===== src/rtl/seg_scan_pkg.sv =====
// rtl/seg_scan_pkg.sv - shared segment codes, FSM states and one-hot helpers
package seg_scan_pkg;

  // Legal seven-segment patterns, bit order {g,f,e,d,c,b,a}
  localparam logic [6:0] SEG_0 = 7'h3F;
  localparam logic [6:0] SEG_1 = 7'h06;
  localparam logic [6:0] SEG_2 = 7'h5B;
  localparam logic [6:0] SEG_3 = 7'h4F;
  localparam logic [6:0] SEG_4 = 7'h66;
  localparam logic [6:0] SEG_5 = 7'h6D;
  localparam logic [6:0] SEG_6 = 7'h7D;
  localparam logic [6:0] SEG_7 = 7'h07;
  localparam logic [6:0] SEG_8 = 7'h7F;
  localparam logic [6:0] SEG_9 = 7'h6F;
  localparam logic [6:0] SEG_A = 7'h77;
  localparam logic [6:0] SEG_B = 7'h7C;
  localparam logic [6:0] SEG_C = 7'h39;
  localparam logic [6:0] SEG_D = 7'h5E;
  localparam logic [6:0] SEG_E = 7'h79;
  localparam logic [6:0] SEG_F = 7'h71;

  typedef enum logic [1:0] {
    ST_IDLE   = 2'd0,
    ST_SETTLE = 2'd1,
    ST_HELD   = 2'd2
  } state_t;

  // True when exactly one bit of v is set
  function automatic logic is_onehot(input logic [7:0] v);
    return (v != 8'd0) && ((v & (v - 8'd1)) == 8'd0);
  endfunction

  // Index of the set bit of a one-hot vector (highest set bit otherwise)
  function automatic logic [2:0] onehot_idx(input logic [7:0] v);
    logic [2:0] idx;
    idx = 3'd0;
    for (int i = 0; i < 8; i++) begin
      if (v[i]) idx = 3'(i);
    end
    return idx;
  endfunction

endpackage


===== src/rtl/seg7_to_hex.sv =====
// rtl/seg7_to_hex.sv - combinational seven-segment pattern to hex nibble decoder
module seg7_to_hex
  import seg_scan_pkg::*;
(
  input  logic [6:0] seg_pat,
  output logic [3:0] hex,
  output logic       err
);

  // Map each legal pattern to its nibble; anything else is 0 with err set
  always_comb begin
    hex = 4'h0;
    err = 1'b0;
    case (seg_pat)
      SEG_0:   hex = 4'h0;
      SEG_1:   hex = 4'h1;
      SEG_2:   hex = 4'h2;
      SEG_3:   hex = 4'h3;
      SEG_4:   hex = 4'h4;
      SEG_5:   hex = 4'h5;
      SEG_6:   hex = 4'h6;
      SEG_7:   hex = 4'h7;
      SEG_8:   hex = 4'h8;
      SEG_9:   hex = 4'h9;
      SEG_A:   hex = 4'hA;
      SEG_B:   hex = 4'hB;
      SEG_C:   hex = 4'hC;
      SEG_D:   hex = 4'hD;
      SEG_E:   hex = 4'hE;
      SEG_F:   hex = 4'hF;
      default: err = 1'b1;
    endcase
  end

endmodule


===== src/rtl/seg_scan_decoder.sv =====
// rtl/seg_scan_decoder.sv - multiplexed seven-segment bus receiver with frame assembly
module seg_scan_decoder
  import seg_scan_pkg::*;
#(
  parameter int NUM_DIGITS    = 4,
  parameter int STABLE_CYCLES = 4
) (
  input  logic                    clk,
  input  logic                    rst_n,
  input  logic [7:0]              seg_in,
  input  logic [NUM_DIGITS-1:0]   an_in,
  output logic                    digit_valid,
  output logic [2:0]              digit_idx,
  output logic [3:0]              digit_hex,
  output logic                    digit_err,
  output logic                    frame_valid,
  output logic [4*NUM_DIGITS-1:0] hex_out,
  output logic [NUM_DIGITS-1:0]   dp_out,
  output logic                    frame_err
);

  localparam int CNT_W = $clog2(STABLE_CYCLES);
  // Capture fires on the cycle the count would reach STABLE_CYCLES-1
  localparam logic [CNT_W-1:0] CNT_LAST = CNT_W'(STABLE_CYCLES - 2);

  logic [7:0]              s_seg_q, s_seg_d, p_seg_q, p_seg_d;
  logic [NUM_DIGITS-1:0]   s_an_q, s_an_d, p_an_q, p_an_d;
  state_t                  state_q, state_d;
  logic [CNT_W-1:0]        cnt_q, cnt_d;
  logic [NUM_DIGITS-1:0]   seen_q, seen_d;
  logic [4*NUM_DIGITS-1:0] hex_buf_q, hex_buf_d;
  logic [NUM_DIGITS-1:0]   dp_buf_q, dp_buf_d;
  logic [NUM_DIGITS-1:0]   err_buf_q, err_buf_d;
  logic                    digit_valid_q, digit_valid_d;
  logic [2:0]              digit_idx_q, digit_idx_d;
  logic [3:0]              digit_hex_q, digit_hex_d;
  logic                    digit_err_q, digit_err_d;
  logic                    frame_valid_q, frame_valid_d;
  logic [4*NUM_DIGITS-1:0] hex_out_q, hex_out_d;
  logic [NUM_DIGITS-1:0]   dp_out_q, dp_out_d;
  logic                    frame_err_q, frame_err_d;

  logic       same;
  logic       an_ok;
  logic       capture;
  logic       seen_full;
  logic [7:0] an_ext;
  logic [3:0] dec_hex;
  logic       dec_err;

  seg7_to_hex u_dec (
    .seg_pat (s_seg_q[6:0]),
    .hex     (dec_hex),
    .err     (dec_err)
  );

  assign an_ext    = 8'(s_an_q);
  assign an_ok     = is_onehot(an_ext);
  assign same      = (s_seg_q == p_seg_q) && (s_an_q == p_an_q);
  assign seen_full = &seen_q;

  // Stability FSM: count matching samples, capture once per stable interval
  always_comb begin
    state_d = state_q;
    cnt_d   = cnt_q;
    capture = 1'b0;
    case (state_q)
      ST_IDLE: begin
        cnt_d = '0;
        if (an_ok) state_d = ST_SETTLE;
      end
      ST_SETTLE: begin
        if (!same) begin
          cnt_d   = '0;
          state_d = an_ok ? ST_SETTLE : ST_IDLE;
        end else if (cnt_q == CNT_LAST) begin
          cnt_d   = '0;
          capture = 1'b1;
          state_d = ST_HELD;
        end else begin
          cnt_d = cnt_q + CNT_W'(1);
        end
      end
      ST_HELD: begin
        if (!same) begin
          cnt_d   = '0;
          state_d = an_ok ? ST_SETTLE : ST_IDLE;
        end
      end
      default: begin
        cnt_d   = '0;
        state_d = ST_IDLE;
      end
    endcase
  end

  // Input sampling, digit reporting, slot buffer and frame emission
  always_comb begin
    s_seg_d       = seg_in;
    s_an_d        = an_in;
    p_seg_d       = s_seg_q;
    p_an_d        = s_an_q;
    digit_valid_d = capture;
    digit_idx_d   = digit_idx_q;
    digit_hex_d   = digit_hex_q;
    digit_err_d   = digit_err_q;
    hex_buf_d     = hex_buf_q;
    dp_buf_d      = dp_buf_q;
    err_buf_d     = err_buf_q;
    // A capture landing on the clear cycle seeds the next frame
    seen_d        = seen_full ? '0 : seen_q;
    frame_valid_d = seen_full;
    hex_out_d     = seen_full ? hex_buf_q : hex_out_q;
    dp_out_d      = seen_full ? dp_buf_q : dp_out_q;
    frame_err_d   = seen_full ? (|err_buf_q) : frame_err_q;
    if (capture) begin
      digit_idx_d = onehot_idx(an_ext);
      digit_hex_d = dec_hex;
      digit_err_d = dec_err;
      for (int i = 0; i < NUM_DIGITS; i++) begin
        if (s_an_q[i]) begin
          hex_buf_d[4*i +: 4] = dec_hex;
          dp_buf_d[i]         = s_seg_q[7];
          err_buf_d[i]        = dec_err;
          seen_d[i]           = 1'b1;
        end
      end
    end
  end

  // State register with asynchronous clear
  always_ff @(posedge clk or negedge rst_n) begin
    if (!rst_n) begin
      s_seg_q       <= '0;
      s_an_q        <= '0;
      p_seg_q       <= '0;
      p_an_q        <= '0;
      state_q       <= ST_IDLE;
      cnt_q         <= '0;
      seen_q        <= '0;
      hex_buf_q     <= '0;
      dp_buf_q      <= '0;
      err_buf_q     <= '0;
      digit_valid_q <= 1'b0;
      digit_idx_q   <= '0;
      digit_hex_q   <= '0;
      digit_err_q   <= 1'b0;
      frame_valid_q <= 1'b0;
      hex_out_q     <= '0;
      dp_out_q      <= '0;
      frame_err_q   <= 1'b0;
    end else begin
      s_seg_q       <= s_seg_d;
      s_an_q        <= s_an_d;
      p_seg_q       <= p_seg_d;
      p_an_q        <= p_an_d;
      state_q       <= state_d;
      cnt_q         <= cnt_d;
      seen_q        <= seen_d;
      hex_buf_q     <= hex_buf_d;
      dp_buf_q      <= dp_buf_d;
      err_buf_q     <= err_buf_d;
      digit_valid_q <= digit_valid_d;
      digit_idx_q   <= digit_idx_d;
      digit_hex_q   <= digit_hex_d;
      digit_err_q   <= digit_err_d;
      frame_valid_q <= frame_valid_d;
      hex_out_q     <= hex_out_d;
      dp_out_q      <= dp_out_d;
      frame_err_q   <= frame_err_d;
    end
  end

  assign digit_valid = digit_valid_q;
  assign digit_idx   = digit_idx_q;
  assign digit_hex   = digit_hex_q;
  assign digit_err   = digit_err_q;
  assign frame_valid = frame_valid_q;
  assign hex_out     = hex_out_q;
  assign dp_out      = dp_out_q;
  assign frame_err   = frame_err_q;

endmodule

===== config.mk =====
export PLATFORM = asap7
export DESIGN_NAME = seg_scan_decoder
export DESIGN_NICKNAME = d
export VERILOG_FILES = /design/src/rtl/seg_scan_pkg.sv /design/src/rtl/seg7_to_hex.sv /design/src/rtl/seg_scan_decoder.sv
export SDC_FILE = /design/constraint.sdc
export NUM_CORES = 1
export LEC_CHECK = 0
export ABC_AREA = 1
export BUFFER_PORTS_ARGS = -buffer_cell BUFx2_ASAP7_75t_R
export CAP_MARGIN = 20
export CORE_ASPECT_RATIO = 1.5
export CORE_UTILIZATION = 40
export CORNER = BC
export DETAILED_ROUTE_END_ITERATION = 8
export SLEW_MARGIN = 20
export SYNTH_ARGS = -nofsm -noshare
export SYNTH_HDL_FRONTEND = slang
export SYNTH_HIERARCHICAL = 1
export SYNTH_MINIMUM_KEEP_SIZE = 0
export SYNTH_SLANG_ARGS = --single-unit
export TNS_END_PERCENT = 5

===== constraint.sdc =====
# times in ps, capacitances in fF
create_clock -name clk -period 210 [get_ports clk]
set_input_delay 42 -clock clk [delete_from_list [all_inputs] [get_ports clk]]
set_output_delay 42 -clock clk [all_outputs]
set_load 2 [all_outputs]

===== asap7_excerpts/config.mk =====
# Some lines of asap7/config.mk
# A value set with ?= is a default, which the design's own settings replace.
export DONT_USE_CELLS          = *x1p*_ASAP7* *xp*_ASAP7*
export DONT_USE_CELLS          += SDF* ICG*
export MIN_ROUTING_LAYER       ?= M2
export MIN_CLK_ROUTING_LAYER   ?= M4
export MAX_ROUTING_LAYER       ?= M7

===== asap7_excerpts/tech.lef =====
# Some lines of asap7/lef/asap7_tech_1x_201209.lef
LAYER M1
  TYPE ROUTING ;
  DIRECTION VERTICAL ;
  PITCH 0.036 ;
  WIDTH 0.018 ;
END M1
LAYER M2
  TYPE ROUTING ;
  DIRECTION HORIZONTAL ;
  WIDTH 0.018 ;
  PITCH 0.045 0.036 ;
END M2
LAYER M3
  TYPE ROUTING ;
  DIRECTION VERTICAL ;
  PITCH 0.036 ;
  WIDTH 0.018 ;
END M3
LAYER M4
  TYPE ROUTING ;
  DIRECTION HORIZONTAL ;
  PITCH 0.048 ;
  WIDTH 0.024 ;
END M4
LAYER M5
  TYPE ROUTING ;
  DIRECTION VERTICAL ;
  PITCH 0.048 ;
  WIDTH 0.024 ;
END M5
LAYER M6
  TYPE ROUTING ;
  DIRECTION HORIZONTAL ;
  PITCH 0.064 ;
  WIDTH 0.032 ;
END M6
LAYER M7
  TYPE ROUTING ;
  DIRECTION VERTICAL ;
  PITCH 0.064 ;
  WIDTH 0.032 ;
  TYPE ROUTING ;
  DIRECTION VERTICAL ;
END M7
# Some lines of asap7/lef/asap7sc7p5t_28_R_1x_220121a.lef
SITE asap7sc7p5t
  CLASS CORE ;
  SIZE 0.054 BY 0.270 ;
END asap7sc7p5t

===== asap7_excerpts/setRC.tcl =====
# Some lines of asap7/setRC.tcl
# Resistance in kohm and capacitance in fF, per um of wire. Final timing uses extracted values instead.
set_layer_rc -layer M2 -resistance 4.62311E-02 -capacitance 1.84542E-01
set_layer_rc -layer M3 -resistance 3.63251E-02 -capacitance 1.53955E-01
set_layer_rc -layer M4 -resistance 2.03083E-02 -capacitance 1.89434E-01
set_layer_rc -layer M5 -resistance 1.93005E-02 -capacitance 1.71593E-01
set_layer_rc -layer M6 -resistance 1.18619E-02 -capacitance 1.76146E-01
set_layer_rc -layer M7 -resistance 1.25311E-02 -capacitance 1.47030E-01
set_wire_rc -signal -resistance 3.23151E-02 -capacitance 1.73323E-01
set_wire_rc -clock -resistance 5.13971E-02 -capacitance 1.44549E-01

===== asap7_excerpts/cells.lib =====
/* Parts of the Liberty data used for synthesis and timing (excerpt, values as in the source).
   Cells: for some kinds of gate, the type with the most total area after synthesis (run 1). Some
   cells of the worst setup path after synthesis (run 1) are included. Delay tables are given for
   some arcs of that path, cut to the rows and columns near its slews and loads. Of an arc's
   conditions, only those that set its delay on the path are kept. Further tables are examples, with
   their first few index points only. Units and nominal conditions, the same in each file, are given
   once. Everything else is left out. */
/* asap7/lib/NLDM/asap7sc7p5t_AO_RVT_FF_nldm_211120.lib.gz */
library (asap7sc7p5t_AO_RVT_FF_nldm_211120) {
  delay_model : table_lookup;
  capacitive_load_unit (1,ff);
  leakage_power_unit : "1pW";
  time_unit : "1ps";
  voltage_unit : "1V";
  input_threshold_pct_fall : 50;
  input_threshold_pct_rise : 50;
  nom_temperature : 0;
  nom_voltage : 0.77;
  output_threshold_pct_fall : 50;
  output_threshold_pct_rise : 50;
  slew_lower_threshold_pct_fall : 10;
  slew_lower_threshold_pct_rise : 10;
  slew_upper_threshold_pct_fall : 90;
  slew_upper_threshold_pct_rise : 90;
  operating_conditions (PVT_0P77V_0C) {
    process : 1;
    temperature : 0;
    voltage : 0.77;
  }
  lu_table_template (delay_template_7x7_x1) {
    variable_1 : input_net_transition;
    variable_2 : total_output_net_capacitance;
  }
  cell (AOI21x1_ASAP7_75t_R) {
    area : 0.11664;
    pin (Y) {
      direction : output;
      function : "(!A1 * !B) + (!A2 * !B)";
      max_capacitance : 23.04;
      timing () {
        related_pin : "B";
        timing_sense : negative_unate;
        timing_type : combinational;
        when : "(A1 * !A2)";
        cell_rise (delay_template_7x7_x1) {
          index_1 ("10, 20, 40");
          index_2 ("1.44, 2.88");
          values ( \
            "10.9626, 14.6989", \
            "13.8547, 17.8818", \
            "17.8209, 23.0963" \
          );
        }
      }
    }
    pin (A1) {
      direction : input;
      capacitance : 1.23979;
    }
    pin (A2) {
      direction : input;
      capacitance : 1.08977;
    }
    pin (B) {
      direction : input;
      capacitance : 1.24162;
    }
  }
}
/* asap7/lib/NLDM/asap7sc7p5t_INVBUF_RVT_FF_nldm_220122.lib.gz */
library (asap7sc7p5t_INVBUF_RVT_FF_nldm_211120) {
  lu_table_template (delay_template_7x7_x1) {
    variable_1 : input_net_transition;
    variable_2 : total_output_net_capacitance;
  }
  cell (BUFx3_ASAP7_75t_R) {
    area : 0.08748;
    pin (Y) {
      direction : output;
      function : "A";
      max_capacitance : 92.16;
      timing () {
        related_pin : "A";
        timing_sense : positive_unate;
        timing_type : combinational;
        cell_rise (delay_template_7x7_x1) {
          index_1 ("5, 10, 20");
          index_2 ("5.76, 11.52");
          values ( \
            "16.1685, 21.4832", \
            "17.6644, 22.9715", \
            "20.3944, 25.6585" \
          );
        }
      }
    }
    pin (A) {
      direction : input;
      capacitance : 0.693513;
    }
  }
  cell (INVx2_ASAP7_75t_R) {
    area : 0.05832;
    pin (Y) {
      direction : output;
      function : "!A";
      max_capacitance : 92.16;
      timing () {
        related_pin : "A";
        timing_sense : negative_unate;
        timing_type : combinational;
        cell_rise (delay_template_7x7_x1) {
          index_1 ("5, 10, 20");
          index_2 ("1.44, 2.88");
          values ( \
            "4.89116, 6.83512", \
            "6.27745, 8.52927", \
            "8.25895, 11.2629" \
          );
        }
      }
    }
    pin (A) {
      direction : input;
      capacitance : 1.32045;
    }
  }
}
/* asap7/lib/NLDM/asap7sc7p5t_OA_RVT_FF_nldm_211120.lib.gz */
library (asap7sc7p5t_OA_RVT_FF_nldm_211120) {
  cell (OAI21x1_ASAP7_75t_R) {
    area : 0.11664;
    leakage_power () {
      value : 91.5746;
    }
    pin (Y) {
      direction : output;
      function : "(!A1 * !A2) + (!B)";
      max_capacitance : 46.08;
    }
    pin (A1) {
      direction : input;
      capacitance : 1.23921;
    }
    pin (A2) {
      direction : input;
      capacitance : 1.07892;
    }
    pin (B) {
      direction : input;
      capacitance : 1.37889;
    }
  }
}
/* asap7/lib/NLDM/asap7sc7p5t_SIMPLE_RVT_FF_nldm_211120.lib.gz */
library (asap7sc7p5t_SIMPLE_RVT_FF_nldm_250407) {
  lu_table_template (delay_template_7x7) {
    variable_1 : input_net_transition;
    variable_2 : total_output_net_capacitance;
  }
  power_lut_template (power_template_7x7) {
    variable_1 : input_transition_time;
    variable_2 : total_output_net_capacitance;
  }
  cell (NAND2x1_ASAP7_75t_R) {
    area : 0.08748;
    cell_leakage_power : 73.0228;
    leakage_power () {
      value : 73.0228;
    }
    pin (Y) {
      direction : output;
      function : "(!A) + (!B)";
      max_capacitance : 46.08;
      internal_power () {
        related_pin : "B";
        rise_power (power_template_7x7) {
          index_1 ("5, 10, 20");
          index_2 ("0.72, 1.44, 2.88");
          values ( \
            "0.258992, 0.283162, 0.305277", \
            "0.236216, 0.257186, 0.281577", \
            "0.228164, 0.240709, 0.257539" \
          );
        }
      }
    }
    pin (A) {
      direction : input;
      capacitance : 1.07898;
    }
    pin (B) {
      direction : input;
      capacitance : 1.08055;
    }
  }
  cell (NAND2x2_ASAP7_75t_R) {
    area : 0.1458;
    pin (Y) {
      direction : output;
      function : "(!A) + (!B)";
      max_capacitance : 92.16;
      timing () {
        related_pin : "B";
        timing_sense : negative_unate;
        timing_type : combinational;
        cell_rise (delay_template_7x7) {
          index_1 ("20, 40, 80");
          index_2 ("1.44, 2.88, 5.76, 11.52");
          values ( \
            "10.1703, 12.9648, 17.418, 25.23", \
            "13.4707, 17.103, 22.9483, 32.1045", \
            "18.4065, 23.1983, 30.8732, 42.9056" \
          );
        }
      }
    }
    pin (A) {
      direction : input;
      capacitance : 2.09909;
    }
    pin (B) {
      direction : input;
      capacitance : 2.22176;
    }
  }
  cell (NOR2x1_ASAP7_75t_R) {
    area : 0.08748;
    pin (Y) {
      direction : output;
      function : "(!A * !B)";
      max_capacitance : 46.08;
      timing () {
        related_pin : "B";
        timing_sense : negative_unate;
        timing_type : combinational;
        cell_fall (delay_template_7x7) {
          index_1 ("10, 20");
          index_2 ("0.72, 1.44");
          values ( \
            "7.09374, 9.07232", \
            "8.81029, 11.4265" \
          );
        }
      }
    }
    pin (A) {
      direction : input;
      capacitance : 1.08944;
    }
    pin (B) {
      direction : input;
      capacitance : 1.10419;
    }
  }
  cell (NOR2x2_ASAP7_75t_R) {
    area : 0.1458;
    pin (Y) {
      direction : output;
      function : "(!A * !B)";
      max_capacitance : 92.16;
      timing () {
        related_pin : "A";
        timing_sense : negative_unate;
        timing_type : combinational;
        cell_rise (delay_template_7x7) {
          index_1 ("10, 20");
          index_2 ("1.44, 2.88");
          values ( \
            "8.0315, 10.0268", \
            "9.58337, 11.9701" \
          );
        }
      }
    }
    pin (A) {
      direction : input;
      capacitance : 2.10831;
    }
    pin (B) {
      direction : input;
      capacitance : 2.22658;
    }
  }
}
/* asap7/lib/NLDM/asap7sc7p5t_SEQ_RVT_FF_nldm_220123.lib */
library (asap7sc7p5t_SEQ_RVT_FF_nldm_220123) {
  lu_table_template (delay_template_7x7) {
    variable_1 : input_net_transition;
    variable_2 : total_output_net_capacitance;
  }
  power_lut_template (passive_power_template_7x1) {
    variable_1 : input_transition_time;
  }
  cell (DFFASRHQNx1_ASAP7_75t_R) {
    area : 0.37908;
    leakage_power () {
      value : 190.671;
    }
    pin (QN) {
      direction : output;
      function : "IQN";
      max_capacitance : 46.08;
      timing () {
        related_pin : "CLK";
        timing_sense : non_unate;
        timing_type : rising_edge;
        cell_rise (delay_template_7x7) {
          index_1 ("5, 10, 20");
          index_2 ("2.88, 5.76");
          values ( \
            "46.3054, 55.9834", \
            "47.8334, 57.5094", \
            "50.5411, 60.2201" \
          );
        }
      }
    }
    pin (CLK) {
      direction : input;
      capacitance : 0.503152;
      internal_power () {
        when : "(!D * !RESETN * !SETN * !QN)";
        rise_power (passive_power_template_7x1) {
          index_1 ("5, 10, 20");
          values ( \
            "0.3345, 0.32966, 0.324972" \
          );
        }
      }
    }
    pin (D) {
      direction : input;
      capacitance : 0.623429;
    }
    pin (RESETN) {
      direction : input;
      capacitance : 0.802909;
    }
    pin (SETN) {
      direction : input;
      capacitance : 1.16446;
    }
    ff (IQN,IQNN) {
      clear : "!SETN";
      clocked_on : "CLK";
      next_state : "!D";
      preset : "!RESETN";
    }
  }
}

### After elaboration in Yosys (flattened, before gate mapping)

Index checks and enable logic that the tools add are counted.

| storage, ports and cells | value |
|---|---|
| flip-flop bits (word level) | 87 |
| input bits | 14 |
| output and inout port bits | 31 |
| logic and storage cells | 91 |

| cells by class | value |
|---|---|
| add/subtract/negate cells | 2 |
| equality and inequality tests | 24 |
| muxes and demuxes | 24 |
| bitwise operators | 1 |
| reductions and logical operators | 13 |

Operators with widths:

| operator | count |
|---|---|
| $eq A7 B7 Y1 const B | 12 |
| $pmux W4 S15 | 1 |
| $reduce_or A16 Y1 | 1 |
| $eq A7 B3 Y1 const B | 2 |
| $eq A7 B6 Y1 const B | 2 |
| $mux W2 | 7 |
| $mux W1 | 10 |
| $and A4 B8 Y8 | 1 |
| $eq A8 B8 Y1 | 1 |
| $logic_not A8 Y1 | 1 |
| $mux W4 | 2 |
| $reduce_and A2 Y1 | 4 |
| $reduce_bool A8 Y1 | 1 |
| $mux W3 | 2 |
| $pmux W2 S3 | 1 |
| $sub A4 B1 Y5 const B | 1 |
| $eq A2 B2 Y1 const B | 2 |
| $eq A4 B4 Y1 | 1 |
| $ne A2 B2 Y1 const B | 2 |
| $pmux W2 S2 | 1 |
| $reduce_and A4 Y1 | 1 |
| $reduce_or A4 Y1 | 1 |
| $ne A3 B3 Y1 const B | 1 |
| $reduce_and A3 Y1 | 1 |
| 4 further kinds | 5 |

### Longest topological paths before layout

Gate-level depths: netlist (run 1).

| depth | value |
|---|---|
| depth after elaboration | 7 |
| mapped depth | 13 |
| gate-level depth less buffers | 11 |

### Hierarchy

Netlist (run 1), hierarchy kept.

By module, submodules not included:

| module | instances | cells an instance | area each (µm²) | sequential area each (µm²) |
|---|---|---|---|---|
| seg_scan_decoder | 1 | 375 | 61.921 | 32.601 |
| seg7_to_hex | 1 | 75 | 7.888 | 0.000 |

### Worst setup path after synthesis (run 1)

OpenSTA, ideal clock, no wires.

| timing path | value |
|---|---|
| path kind | register to register |
| start point | register s_seg_q[0], in the netlist p_seg_d[0] |
| end point | register err_buf_q[1] |
| library setup time | 15.0 ps |
| arrival time | 203.0 ps |
| required time | 195.0 ps |
| setup slack | -8.0 ps |
| cell stages (with the launch flop) | 12 |
| buffers on the path | 1 |
| period minus slack after synthesis | 218.0 ps |
| cells stage by stage | DFFASRHQNx1 INVx1 NAND2x2 NOR2x2 INVx2 NOR2x1 AOI21x1 NAND2x1 NOR2x2 BUFx3 NAND3x1 NAND2x1 |

| on the way | value |
|---|---|
| elaborated cells between the ends (all ways) | 23 |
| classes of those cells | eq/ne: 17; mux: 3; reduce/logical: 3 |

RTL lines:

| item | RTL line | source |
|---|---|---|
| from (decl) | seg_scan_decoder.sv:26 | `logic [7:0] s_seg_q, s_seg_d, p_seg_q, p_seg_d;` |
| from (signal assigned) | seg_scan_decoder.sv:153 | `s_seg_q <= s_seg_d;` |
| $eq A7 B6 Y1, or another cell as far along | seg7_to_hex.sv:14 | `case (seg_pat)` |
| $reduce_or A16 Y1 (no source line) * | - |  |
| $mux W1 * | seg7_to_hex.sv:14 |  |
| net dec_err | seg_scan_decoder.sv:49 | `logic dec_err;` |
| to (signal assigned) | seg_scan_decoder.sv:162 | `err_buf_q <= err_buf_d;` |
| to (decl) | seg_scan_decoder.sv:33 | `logic [NUM_DIGITS-1:0] err_buf_q, err_buf_d;` |

Mark *: on every way through the listed nets, which the timed path passes. The rest lies on a longest branch.
A chain may end at the register's enable or synchronous reset.

### Worst setup path in the final report (run 1)

| timing path | value |
|---|---|
| start point | register s_seg_q[5], in the netlist p_seg_d[5] |
| end point | register hex_buf_q[15] |

| on the way | value |
|---|---|
| elaborated cells between the ends (all ways) | 21 |
| classes of those cells | eq/ne: 16; mux: 3; reduce/logical: 2 |

RTL lines:

| item | RTL line | source |
|---|---|---|
| $eq A7 B7 Y1, or another cell as far along | seg7_to_hex.sv:14 |  |
| $pmux W4 S15 * | seg7_to_hex.sv:14 |  |
| net dec_hex[3] | seg_scan_decoder.sv:48 | `logic [3:0] dec_hex;` |
| to (signal assigned) | seg_scan_decoder.sv:160 | `hex_buf_q <= hex_buf_d;` |
| to (decl) | seg_scan_decoder.sv:31 | `logic [4*NUM_DIGITS-1:0] hex_buf_q, hex_buf_d;` |

Marks and branches as above.

### Use of the excerpt's cells after synthesis (run 1)

Instances and area:

| cell | count | total area (µm²) |
|---|---|---|
| DFFASRHQNx1 | 86 | 32.601 |
| NAND2x1 | 53 | 4.636 |
| OAI21x1 | 39 | 4.549 |
| NOR2x1 | 40 | 3.499 |
| NAND2x2 | 21 | 3.062 |
| NOR2x2 | 8 | 1.166 |
| AOI21x1 | 3 | 0.350 |
| INVx2 | 5 | 0.292 |
| BUFx3 | 1 | 0.087 |
| types not in the excerpt (27) | 194 | 19.566 |
| all cells | 450 | 69.809 |

### Cell delays on the worst setup path before layout (run 1)

OpenSTA, ideal clock, no wires.

| start of the path | value |
|---|---|
| path kind | register to register |
| clock arrival at the launching flip-flop | 0.0 ps |

Arcs:

| cell | timing arc | edge in and out | input transition (ps) | fanout | load capacitance (fF) | cell delay (ps) |
|---|---|---|---|---|---|---|
| DFFASRHQNx1 | CLK to QN | rise to rise | 0.0 | 3 | 3.39 | 46.5 |
| INVx1 | A to Y | rise to fall | 30.4 | 5 | 8.57 | 30.9 |
| NAND2x2 | B to Y | fall to rise | 46.1 | 4 | 5.38 | 23.3 |
| NOR2x2 | A to Y | rise to fall | 27.6 | 3 | 4.44 | 16.8 |
| INVx2 | A to Y | fall to rise | 19.5 | 2 | 2.34 | 10.0 |
| NOR2x1 | B to Y | rise to fall | 12.0 | 1 | 1.24 | 8.9 |
| AOI21x1 | B to Y | fall to rise | 12.4 | 2 | 2.16 | 13.5 |
| NAND2x1 | A to Y | rise to fall | 19.2 | 1 | 2.11 | 11.0 |
| NOR2x2 | A to Y | fall to rise | 13.7 | 1 | 0.69 | 7.5 |
| BUFx3 | A to Y | rise to rise | 7.3 | 5 | 6.46 | 17.5 |
| NAND3x1 | C to Y | rise to fall | 16.0 | 1 | 1.08 | 9.0 |
| NAND2x1 | B to Y | fall to rise | 11.9 | 1 | 0.62 | 7.9 |

| end of the path | value |
|---|---|
| arrival time | 203.0 ps |
| required time | 195.0 ps |
| setup slack | -8.0 ps |

==> tab_implementation.tex, run 1 <==
\begin{tabular}{lr}
\hline
Metric & Value \\
\hline
\multicolumn{2}{l}{\textbf{Yosys}} \\
\quad Post-synth top area share & 0.467 \\
\quad Adder and majority cell fraction of the synthesized area & 0 \\
\quad Fraction of the yosys area taken by sequential cells & 0.467 \\
\quad Number of synthesized register bits & 86 \\
\quad Post-synthesis cell area & 69.8 um2 \\
\quad Instance count of the mapped netlist & 450 \\
\quad Synth warnings & 33 \\
\quad XOR/XNOR Fraction of Synth Area & 0.0437 \\
\quad Distinct cell type count of the synthesized netlist & 36 \\
\quad Top flip-flop cell by instance count after synthesis & DFFASRHQNx1\_ASAP7\_75t\_R \\
\quad Top cells by instance count after synthesis & DFFASRHQNx1\_ASAP7\_75t\_R, INVx1\_ASAP7\_75t\_R, NAND2x1\_ASAP7\_75t\_R, NOR2x1\_ASAP7\_75t\_R, OAI21x1\_ASAP7\_75t\_R \\
\quad Proportion of register bits with asynchronous set or reset after synthesis & 1.00 \\
\quad Dominant cell by count in the synthesized netlist & DFFASRHQNx1\_ASAP7\_75t\_R \\
\quad Compound-gate portion of the synthesized area & 0.110 \\
\quad Syn avg cell area & 0.155 um2 \\
\quad Simple logic cell fraction of the synthesized area & 0.268 \\
\quad Cells taking the most area after synthesis & DFFASRHQNx1\_ASAP7\_75t\_R, NAND2x1\_ASAP7\_75t\_R, OAI21x1\_ASAP7\_75t\_R \\
\quad Area leader, netlist & DFFASRHQNx1\_ASAP7\_75t\_R \\
\quad Dominant combinational cell family by area after synthesis & simple AND/OR/NAND/NOR gates \\
\multicolumn{2}{l}{\textbf{Placed design}} \\
\quad Count of input and output buffers & 43 \\
\quad Routability-driven placement congestion ratio & 0.535 \\
\quad Total cell area at the placement stage & 80.0 um2 \\
\quad HPWL after detailed placement & 854 um \\
\quad Post-Place Cells & 703 \\
\multicolumn{2}{l}{\textbf{Timing}} \\
\quad Fmax achieved & 4760 MHz \\
\quad Shortest period the worst path allows & 210 ps \\
\quad Hold violation count in the final report & 0 \\
\quad Setup repair after global routing missed its margin & true \\
\quad Slew at the pin closest to its max-slew limit & 83.8 ps \\
\quad Final clock skew & 3.36 ps \\
\quad Crit share post-route & 1.00 \\
\quad Count of final setup violators & 1 \\
\quad Max transition margin & 0.738 \\
\quad Slew Viols, Final & 0 \\
\quad Worst Slack Setup Final & -0.242 ps \\
\multicolumn{2}{l}{\textbf{Drt}} \\
\quad Routed wire length & 1.08 mm \\
\quad Number of remaining DRC errors & 0 \\
\quad Drt pass-1 iters & 3 \\
\quad Total number of vias & 3911 \\
\quad Average routed wire per standard cell & 1.47 um \\
\quad Starting DRC count in detailed routing & 82 \\
\quad Post-detailed-route via-to-cell ratio & 5.31 \\
\quad Routed Antenna Nets & 0 \\
\multicolumn{2}{l}{\textbf{Clock network}} \\
\quad Cts bufs inserted & 9 \\
\quad Clock slew seen by the registers of the worst setup and hold paths & 20 ps \\
\quad Insertion delay of the later-clocked pin in the worst-skew pair & 48 ps \\
\quad Clock tree from TritonCTS & done \\
\quad Number of H-tree levels & 3 \\
\quad Number of buffers on the longest clock path & 2 \\
\quad Master cell of the clock root buffer & BUFx4\_ASAP7\_75t\_R \\
\quad Total number of clock tree sinks & 86 \\
\multicolumn{2}{l}{\textbf{Floorplanning}} \\
\quad Die Footprint & 232 um2 \\
\quad Initial Utilization & 0.408 \\
\quad Die height & 18.2 um \\
\quad Area of the core region & 171 um2 \\
\quad Chip width & 12.8 um \\
\quad Cell row count & 59 \\
\quad Number of top-level design ports & 45 \\
\multicolumn{2}{l}{\textbf{Layout}} \\
\quad Final Instance Count excl. Fillers & 736 \\
\quad Fraction of layout instances using a drive strength above 1 & 0.275 \\
\quad Final core utilization & 0.485 \\
\quad Antenna diode count & 0 \\
\quad Final std cell area, no fill & 83.1 um2 \\
\quad Filler cell count in the final layout & 908 \\
\quad Area of the multi-input gates & 29.6 um2 \\
\quad FF+latch area & 32.6 um2 \\
\quad Net count reported at finish & 627 \\
\quad Area grow syn2layout & 19.0\% \\
\multicolumn{2}{l}{\textbf{Setup path}} \\
\quad Kind of capture point of the worst setup path & flop \\
\quad Type of origin of the critical path & flop \\
\quad Cell depth of the worst flop-to-flop path & 10 \\
\quad Crit path arrival time & 245 ps \\
\quad Required time worst endpoint & 245 ps \\
\quad Crit Path Max Fanout & 5 \\
\quad Type of the worst setup path & reg -> reg \\
\multicolumn{2}{l}{\textbf{Global routing}} \\
\quad GRT overflow & 0 \\
\quad Via count of the first global-routing pass & 3828 \\
\quad First-pass GRT wire length & 1.85 mm \\
\quad Total routing resource utilization after global routing & 0.0623 \\
\quad Pin count of the biggest net entering global routing & 47 \\
\multicolumn{2}{l}{\textbf{Pwr}} \\
\quad Worst-case vdd ir drop & 4.14 mV \\
\quad Leakage power & 41.1 nW \\
\quad Pwr/cell area & 11600 mW/mm2 \\
\multicolumn{2}{l}{\textbf{Hold path}} \\
\quad Worst hold stages & 2 \\
\quad Hold Crit Class & in -> reg \\
\multicolumn{2}{l}{\textbf{Outcome}} \\
\quad Outcome & finished with violations \\
\quad Violations in the final reports & negative setup slack \\
\multicolumn{2}{l}{\textbf{Flow run}} \\
\quad Max-capacitance violation count & 0 \\
\hline
\end{tabular}
[through the flow]
stage	TNS, ps	hold WS (ps)	setup WS (ps)	power (mW)
floorplan	0	25.1	1.54	0.553
global placement	0	37.9	0.700	0.578
detailed placement	-3.50	38.4	-0.994	0.580
CTS	0	0.999	0.335	0.973
global route	-108	0.0313	-8.34	0.999
finish	-0.242	2.36	-0.242	0.967
[path summary, 6_finish.rpt]
path | from | slack [ps] | endpoint
max in group asynchronous | rst_n | 142 | err_buf_q[3]
worst max-delay path | p_seg_d[5] | -0.2 | hex_buf_q[15]
worst min-delay path | seg_in[7] | 2 | p_seg_d[7]
worst max register to register | p_seg_d[5] | -0.2 | hex_buf_q[15]
worst min register to register | digit_hex[3] | 38 | digit_hex[3]
min in group asynchronous | rst_n | 4 | p_an_d[2]
[cell families after synthesis]
logic type | after synthesis
simple gates | 163
buf+inv | 111
flops | 86
compound gates | 70
xor+xnor | 18
other cells | 2
[report_power, final]
| group | switching [mW] | total, mW | leakage, nW | internal (mW) |
|---|---|---|---|---|
| clock | 0.208 | 0.392 | 1.36 | 0.184 |
| combinational | 0.114 | 0.171 | 30.7 | 0.0569 |
| sequential | 0.0147 | 0.404 | 9.02 | 0.390 |
[cell usage in the layout, fill, tap and decap left out]
cell type                count
XOR2x2_ASAP7_75t_R           3
NOR2x2_ASAP7_75t_R           8
INVx3_ASAP7_75t_R            5
BUFx8_ASAP7_75t_R            3
NAND3x2_ASAP7_75t_R          1
NAND2x2_ASAP7_75t_R         22
OAI22x1_ASAP7_75t_R          5
OR5x1_ASAP7_75t_R            1
NOR2x1_ASAP7_75t_R          40
OR4x1_ASAP7_75t_R            2
XNOR2x2_ASAP7_75t_R          4
AOI22x1_ASAP7_75t_R          1
BUFx3_ASAP7_75t_R           22
INVx1_ASAP7_75t_R           71
NOR3x2_ASAP7_75t_R           2
DFFASRHQNx1_ASAP7_75t_R     86
AO21x1_ASAP7_75t_R          21
NOR3x1_ASAP7_75t_R           4
NAND3x1_ASAP7_75t_R         25
XNOR2x1_ASAP7_75t_R          7
OR2x2_ASAP7_75t_R            2
XOR2x1_ASAP7_75t_R           4
BUFx2_ASAP7_75t_R           61
INVx2_ASAP7_75t_R            9
BUFx6f_ASAP7_75t_R          11
OA21x2_ASAP7_75t_R           1
TIEHIx1_ASAP7_75t_R         86
AOI21x1_ASAP7_75t_R          3
TIELOx1_ASAP7_75t_R          1
BUFx4_ASAP7_75t_R            9
AND2x2_ASAP7_75t_R           4
OAI21x1_ASAP7_75t_R         39
INVx4_ASAP7_75t_R            3
NAND2x1_ASAP7_75t_R         52
[registers in the layout, indices dropped and copies added, names as in the netlist, 4 cells and up]
register   count
hex_out       16
hex_buf_q     16
digit_hex      4
dp_out         4
p_an_q         4
p_seg_q        8
dp_buf_q       4
err_buf_q      4
p_an_d         4
p_seg_d        8
seen_q         4
[cell type report]
| class | instances | share of cell area |
|---|---|---|
| tie cells | 87 | 0.0458 |
| flip-flops and latches | 86 | 0.392 |
| repair buffers | 92 | 0.0942 |
| clock buffers | 14 | 0.0191 |
| inverters | 86 | 0.0491 |
| clock inverters | 2 | 0.00211 |
| multi-input cells | 251 | 0.356 |
| well taps | 118 | 0.0414 |
[metal layers]
metal,wire length (um),track usage
M4,62,0.0171
M5,24,0.0171
M6,0,0
M2,371,0.126
M7,0,0
M3,620,0.141
[timing repair]
action,4_1_cts,5_1_grt
hold buffers,13,3
pin swaps,0,3
hold endpoints to repair,21,3
setup buffers,1,0
setup endpoints to repair,14,32
resized for setup,3,1
[critical path: stages, from the launching register on]
cell                     delay, ps
DFFASRHQNx1_ASAP7_75t_R         49
INVx1_ASAP7_75t_R               16
BUFx6f_ASAP7_75t_R              17
NAND2x2_ASAP7_75t_R              9
NOR2x2_ASAP7_75t_R              16
NAND2x2_ASAP7_75t_R              9
NAND2x2_ASAP7_75t_R             12
NOR2x2_ASAP7_75t_R              10
NAND2x1_ASAP7_75t_R             28
NAND3x1_ASAP7_75t_R             16
NAND2x2_ASAP7_75t_R              9
(Power assumes the default switching activity.)
==> run 2, diff against run 1 <==
HOLD_SLACK_MARGIN = 5.0   (was not set)
SKIP_LAST_GASP = 1   (was not set)
==> run 2 against run 1 <==
  * The run still ends with negative setup slack unresolved
  * Die area is the same
  * Utilization grew 0.47 points
  * Critical path depth is the same
  * Via count grew 1.4%
==> tab_implementation.tex, run 2 (synthesized netlist as in run 1, its figures left out) <==
\begin{tabular}{lr}
\hline
Metric & Value \\
\hline
\multicolumn{2}{l}{\textbf{Outcome}} \\
\quad Outcome & finished with violations \\
\quad Violations in the final reports & negative setup slack \\
\multicolumn{2}{l}{\textbf{Placed design}} \\
\quad Post-Place Cells & 703 \\
\quad HPWL after detailed placement & 854 um \\
\quad Routability-driven placement congestion ratio & 0.535 \\
\quad Total cell area at the placement stage & 80.0 um2 \\
\quad DP Worst Slack & -0.994 ps \\
\quad Count of input and output buffers & 43 \\
\multicolumn{2}{l}{\textbf{Drt}} \\
\quad M2 routed wirelength after detailed routing & 376 um \\
\quad Starting DRC count in detailed routing & 91 \\
\quad Routed wire length & 1.09 mm \\
\quad Number of remaining DRC errors & 0 \\
\quad Routed Antenna Nets & 0 \\
\quad Sum of M4 wire segment lengths after detailed routing & 61 um \\
\quad Drt pass-1 iters & 3 \\
\quad Total number of vias & 3966 \\
\quad M3 layer wire length in the routed design & 623 um \\
\quad Average routed wire per standard cell & 1.45 um \\
\quad Post-detailed-route via-to-cell ratio & 5.31 \\
\multicolumn{2}{l}{\textbf{Clock network}} \\
\quad Total number of clock tree sinks & 86 \\
\quad Clock tree from TritonCTS & done \\
\quad Cts bufs inserted & 9 \\
\quad Insertion delay of the later-clocked pin in the worst-skew pair & 48 ps \\
\quad Master cell of the clock root buffer & BUFx4\_ASAP7\_75t\_R \\
\quad Number of buffers on the longest clock path & 2 \\
\quad Clock slew seen by the registers of the worst setup and hold paths & 20 ps \\
\quad Number of H-tree levels & 3 \\
\multicolumn{2}{l}{\textbf{Floorplanning}} \\
\quad Die Footprint & 232 um2 \\
\quad Chip width & 12.8 um \\
\quad Area of the core region & 171 um2 \\
\quad Cell row count & 59 \\
\quad Number of top-level design ports & 45 \\
\quad Initial Utilization & 0.408 \\
\quad Die height & 18.2 um \\
\multicolumn{2}{l}{\textbf{Global routing}} \\
\quad Via count of the first global-routing pass & 3899 \\
\quad Layer with the highest usage after global routing & M3 \\
\quad GRT overflow & 0 \\
\quad M3 layer usage reported by global route & 0.143 \\
\quad First-pass GRT wire length & 1.87 mm \\
\quad Pin count of the biggest net entering global routing & 47 \\
\quad M2 GRT Util & 0.127 \\
\quad Total routing resource utilization after global routing & 0.0628 \\
\quad Grt M4 use & 0.0169 \\
\multicolumn{2}{l}{\textbf{Timing}} \\
\quad Count of final setup violators & 1 \\
\quad Slew at the pin closest to its max-slew limit & 84.6 ps \\
\quad Crit share post-route & 1.00 \\
\quad Max transition margin & 0.736 \\
\quad Worst Slack Setup Final & -0.763 ps \\
\quad Hold violation count in the final report & 0 \\
\quad Fmax achieved & 4740 MHz \\
\quad Setup repair after global routing missed its margin & true \\
\quad Final clock skew & 3.44 ps \\
\quad Slew Viols, Final & 0 \\
\quad Shortest period the worst path allows & 211 ps \\
\multicolumn{2}{l}{\textbf{Setup path}} \\
\quad Type of the worst setup path & reg -> reg \\
\quad Crit Path Max Fanout & 5 \\
\quad Crit path arrival time & 245 ps \\
\quad Kind of capture point of the worst setup path & flop \\
\quad Required time worst endpoint & 245 ps \\
\quad Type of origin of the critical path & flop \\
\multicolumn{2}{l}{\textbf{Layout}} \\
\quad Area grow syn2layout & 20.2\% \\
\quad Antenna diode count & 0 \\
\quad Filler cell count in the final layout & 905 \\
\quad Fraction of layout instances using a drive strength above 1 & 0.288 \\
\quad Net count reported at finish & 638 \\
\quad Most used cells in the layout excluding fill and tap cells & DFFASRHQNx1\_ASAP7\_75t\_R, TIEHIx1\_ASAP7\_75t\_R, BUFx2\_ASAP7\_75t\_R, INVx1\_ASAP7\_75t\_R, NAND2x1\_ASAP7\_75t\_R \\
\quad Final Instance Count excl. Fillers & 747 \\
\quad Final std cell area, no fill & 83.9 um2 \\
\multicolumn{2}{l}{\textbf{Pwr}} \\
\quad Worst-case vdd ir drop & 4.11 mV \\
\quad Total power of the final layout & 971 uW \\
\quad Pwr/cell area & 11600 mW/mm2 \\
\quad Leakage power & 41.6 nW \\
\multicolumn{2}{l}{\textbf{Hold path}} \\
\quad Hold Crit Class & in -> async \\
\multicolumn{2}{l}{\textbf{Flow run}} \\
\quad Max-capacitance violation count & 0 \\
\hline
\end{tabular}
## run 2: cell count changes in the layout (fill, tap and decap cells not counted)
cell / previous run / this run
BUFx2_ASAP7_75t_R: 61 / 72
## run 2: worst paths after layout
check	from	end	slack, ps	cells past startpoint
min reg2reg	digit_hex[3]	digit_hex[3]	38	1
max	p_seg_d[5]	hex_buf_q[15]	-0.8	10
max reg2reg	p_seg_d[5]	hex_buf_q[15]	-0.8	10
min in group clk	seg_in[4]	p_seg_d[4]	14	3
max in group asynchronous	rst_n	err_buf_q[3]	140	4
min	rst_n	seen_q[0]	12	3
## run 2: layout make-up
cell class,count,area [um2],share of cell area
timing repair buffer,103,8.63,0.103
clock buffer,14,1.59,0.0189
tie,87,3.81,0.0454
multi-input combinational,251,29.6,0.352
sequential,86,32.6,0.389
inverter,86,4.08,0.0487
clock inverter,2,0.175,0.00209
tap,118,3.44,0.0410
## run 2: power by group
group	total (mW)	internal [mW]	leakage (nW)	switching, mW
Sequential	0.404	0.390	9.02	0.0146
Clock	0.392	0.184	1.36	0.207
Combinational	0.175	0.0602	31.2	0.115
## run 2: timing repair
item / in CTS / in global routing
gates resized for setup: 3 / 1
hold buffers: 27 / 0
setup buffers: 1 / 0
endpoints found under the hold margin: 21 / 0
setup endpoints to repair: 14 / 32
## run 2: critical path, stage by stage (launching register included)
cell                     delay, ps
DFFASRHQNx1_ASAP7_75t_R         49
INVx1_ASAP7_75t_R               16
BUFx6f_ASAP7_75t_R              17
NAND2x2_ASAP7_75t_R              9
NOR2x2_ASAP7_75t_R              15
NAND2x2_ASAP7_75t_R              9
NAND2x2_ASAP7_75t_R             12
NOR2x2_ASAP7_75t_R              10
NAND2x1_ASAP7_75t_R             28
NAND3x1_ASAP7_75t_R             16
NAND2x2_ASAP7_75t_R              9
## run 2: per-stage QoR
| step | TNS [ps] | hold WS (ps) | utilization |
|---|---|---|---|
| global placement | 0 | 37.9 | 0.467 |
| detailed placement | -3.50 | 38.4 | 0.467 |
| global route | -114 | 11.6 | 0.490 |
| floorplan | 0 | 25.1 | - |
| CTS | 0 | 11.5 | 0.490 |
| finish | -0.763 | 11.7 | 0.490 |
## run 2: layer usage
layer  part of all wire  up-vias
M1                    -     1594
M2                 0.35     2232
M3                 0.57      114
M4                0.056       26
M5                0.021        0
M6                    0        0
M7                    0        -
==> run 3, diff against run 2 <==
--- a/config.mk
+++ b/config.mk
@@ -13,2 +13,3 @@
 export CORNER = BC
+export CTS_CLUSTER_SIZE = 28
 export DETAILED_ROUTE_END_ITERATION = 8
==> constraint.sdc (replaced) <==
# times in ps, capacitances in fF
create_clock -name clk -period 210 [get_ports clk]
set_input_delay 10.5 -clock clk [delete_from_list [all_inputs] [get_ports clk]]
set_output_delay 10.5 -clock clk [all_outputs]
set_load 2 [all_outputs]
==> run 3 against run 2 <==
  * Clock power down 2%
  * Setup slack worse by 0.34 ps
  * Non-clock buffer count up 31
  * Via count up 4.0%
  * The run still ends with negative setup slack unresolved
  * Sequential cell count unchanged
  * Global-route usage up 0.21 points
  * Critical endpoint is now digit_hex[3]
  * Design area up 3.0%
  * Final cell count up 4.1%
==> tab_implementation.tex, run 3 (synthesized netlist as in run 1, its figures left out) <==
\begin{tabular}{lr}
\hline
Metric & Value \\
\hline
\multicolumn{2}{l}{\textbf{Clock network}} \\
\quad Master cell of the clock root buffer & BUFx4\_ASAP7\_75t\_R \\
\quad Number of H-tree levels & 3 \\
\quad Number of buffers on the longest clock path & 2 \\
\quad Clock tree from TritonCTS & done \\
\quad Clock slew seen by the registers of the worst setup and hold paths & 20 ps \\
\quad Cts bufs inserted & 9 \\
\quad Total number of clock tree sinks & 86 \\
\quad Post-CTS Repair Setup Buffers & 0 \\
\quad Insertion delay of the later-clocked pin in the worst-skew pair & 49 ps \\
\multicolumn{2}{l}{\textbf{Floorplanning}} \\
\quad Die Footprint & 232 um2 \\
\quad Cell row count & 59 \\
\quad Initial Utilization & 0.408 \\
\quad Chip width & 12.8 um \\
\quad Die height & 18.2 um \\
\quad Number of top-level design ports & 45 \\
\quad Area of the core region & 171 um2 \\
\multicolumn{2}{l}{\textbf{Outcome}} \\
\quad Violations in the final reports & negative setup slack \\
\quad Outcome & finished with violations \\
\multicolumn{2}{l}{\textbf{Timing}} \\
\quad Setup repair after global routing missed its margin & true \\
\quad Slew Viols, Final & 0 \\
\quad Slew at the pin closest to its max-slew limit & 88.8 ps \\
\quad Post-Route Setup TNS & -1.98 ps \\
\quad Final clock skew & 4.69 ps \\
\quad Count of final setup violators & 4 \\
\quad Crit share post-route & 1.01 \\
\quad Hold violation count in the final report & 0 \\
\quad Max transition margin & 0.722 \\
\quad Fmax achieved & 4740 MHz \\
\quad Shortest period the worst path allows & 211 ps \\
\quad Worst Slack Setup Final & -1.10 ps \\
\multicolumn{2}{l}{\textbf{Layout}} \\
\quad Net count reported at finish & 669 \\
\quad Most frequent standard cell in the layout excluding fill and tap cells & BUFx2\_ASAP7\_75t\_R \\
\quad Final Instance Count excl. Fillers & 778 \\
\quad Area of the multi-input gates & 29.5 um2 \\
\quad Area grow syn2layout & 23.8\% \\
\quad FF+latch area & 32.6 um2 \\
\quad Most used cells in the layout excluding fill and tap cells & BUFx2\_ASAP7\_75t\_R, DFFASRHQNx1\_ASAP7\_75t\_R, TIEHIx1\_ASAP7\_75t\_R, INVx1\_ASAP7\_75t\_R, NAND2x1\_ASAP7\_75t\_R \\
\quad Fraction of layout instances using a drive strength above 1 & 0.320 \\
\quad Antenna diode count & 0 \\
\quad Final core utilization & 0.505 \\
\quad Filler cell count in the final layout & 883 \\
\multicolumn{2}{l}{\textbf{Drt}} \\
\quad Starting DRC count in detailed routing & 77 \\
\quad Drt pass-1 iters & 4 \\
\quad Routed Antenna Nets & 0 \\
\quad Total number of vias & 4126 \\
\quad Number of remaining DRC errors & 0 \\
\quad Average routed wire per standard cell & 1.46 um \\
\quad Routed wire length & 1.14 mm \\
\quad Post-detailed-route via-to-cell ratio & 5.30 \\
\multicolumn{2}{l}{\textbf{Placed design}} \\
\quad Count of input and output buffers & 43 \\
\quad HPWL after detailed placement & 873 um \\
\quad Post-Place Cells & 704 \\
\quad DP Worst Slack & -1.28 ps \\
\quad Routability-driven placement congestion ratio & 0.542 \\
\multicolumn{2}{l}{\textbf{Global routing}} \\
\quad Grt M4 use & 0.0176 \\
\quad M3 layer usage reported by global route & 0.156 \\
\quad GRT overflow & 0 \\
\quad First-pass GRT wire length & 1.94 mm \\
\quad Pin count of the biggest net entering global routing & 32 \\
\quad Layer with the highest usage after global routing & M3 \\
\quad Total routing resource utilization after global routing & 0.0649 \\
\quad Via count of the first global-routing pass & 4172 \\
\quad M2 GRT Util & 0.121 \\
\multicolumn{2}{l}{\textbf{Setup path}} \\
\quad Type of origin of the critical path & flop \\
\quad Slowest cell on crit path & DFFASRHQNx1\_ASAP7\_75t\_R \\
\quad Type of the worst setup path & reg -> reg \\
\quad Chain of cells forming the critical path & BUFx3, XOR2x1, NOR2x1, NAND2x1, NOR2x2, NAND2x2, NOR3x2, BUFx12f, NAND2x1, OAI21x1 \\
\quad Highest cell delay on the worst timing path & 54 ps \\
\quad Required time worst endpoint & 254 ps \\
\quad Kind of capture point of the worst setup path & flop \\
\quad Crit path arrival time & 255 ps \\
\quad Setup slack on the worst flop-to-flop path & -1 ps \\
\quad Crit Path Max Fanout & 16 \\
\quad Most used cell, CP & NAND2x1\_ASAP7\_75t\_R \\
\multicolumn{2}{l}{\textbf{Pwr}} \\
\quad Leakage power & 43.1 nW \\
\quad Worst-case vdd ir drop & 5.53 mV \\
\quad Pwr/cell area & 11300 mW/mm2 \\
\quad Total power of the final layout & 978 uW \\
\multicolumn{2}{l}{\textbf{Hold path}} \\
\quad Hold Crit Class & in -> reg \\
\multicolumn{2}{l}{\textbf{Flow run}} \\
\quad Max-capacitance violation count & 0 \\
\hline
\end{tabular}
==> run 3: through the flow <==
step	hold WS (ps)	area, um2
floorplan	-6.40	73.5
global placement	11.6	80.1
detailed placement	11.6	80.1
CTS	5.06	86.2
global route	5.04	86.4
finish	6.48	86.4
==> run 3: final timing paths <==
| check | cells past startpoint | start | to |
|---|---|---|---|
| max | 10 | p_seg_d[0] | digit_hex[3] |
| min | 5 | seg_in[6] | p_seg_d[6] |
| max reg2reg | 10 | p_seg_d[0] | digit_hex[3] |
| min reg2reg | 1 | digit_hex[1] | digit_hex[1] |
| max in group asynchronous | 5 | rst_n | hex_out[11] |
| min in group asynchronous | 5 | rst_n | hex_out[8] |
==> run 3: per-layer routing <==
| metal | up-vias | wire (um) |
|---|---|---|
| M7 | - | 0 |
| M6 | 0 | 0 |
| M5 | 0 | 29 |
| M4 | 29 | 64 |
| M3 | 118 | 662 |
| M2 | 2322 | 381 |
| M1 | 1657 | - |
==> run 3: repair_timing <==
item | CTS | global route
resized for setup | 1 | 5
pin swaps | 0 | 0
setup endpoints to repair | 14 | 32
hold endpoints to repair | 39 | 1
hold buffers | 57 | 1
==> run 3: area by class of cell <==
cell class                 count  area share
clock buffer                  10      0.0133
sequential                    86       0.377
inverter                      86      0.0474
tap                          118      0.0398
multi-input combinational    251       0.341
timing repair buffer         134       0.128
clock inverter                 6     0.00861
tie                           87      0.0440
==> run 3: critical path: cells and delay by family, from the launching register on <==
kind                   cells  cell delay, ps
AND/OR/NAND/NOR            6              77
flip-flops                 1              54
buffers and inverters      2              40
XOR/XNOR                   1              15
AO/OA/AOI/OAI              1              10
==> run 3: power breakdown <==
group / switching [mW] / internal (mW)
Clock: 0.230 / 0.155
Combinational: 0.119 / 0.0707
Sequential: 0.0147 / 0.389
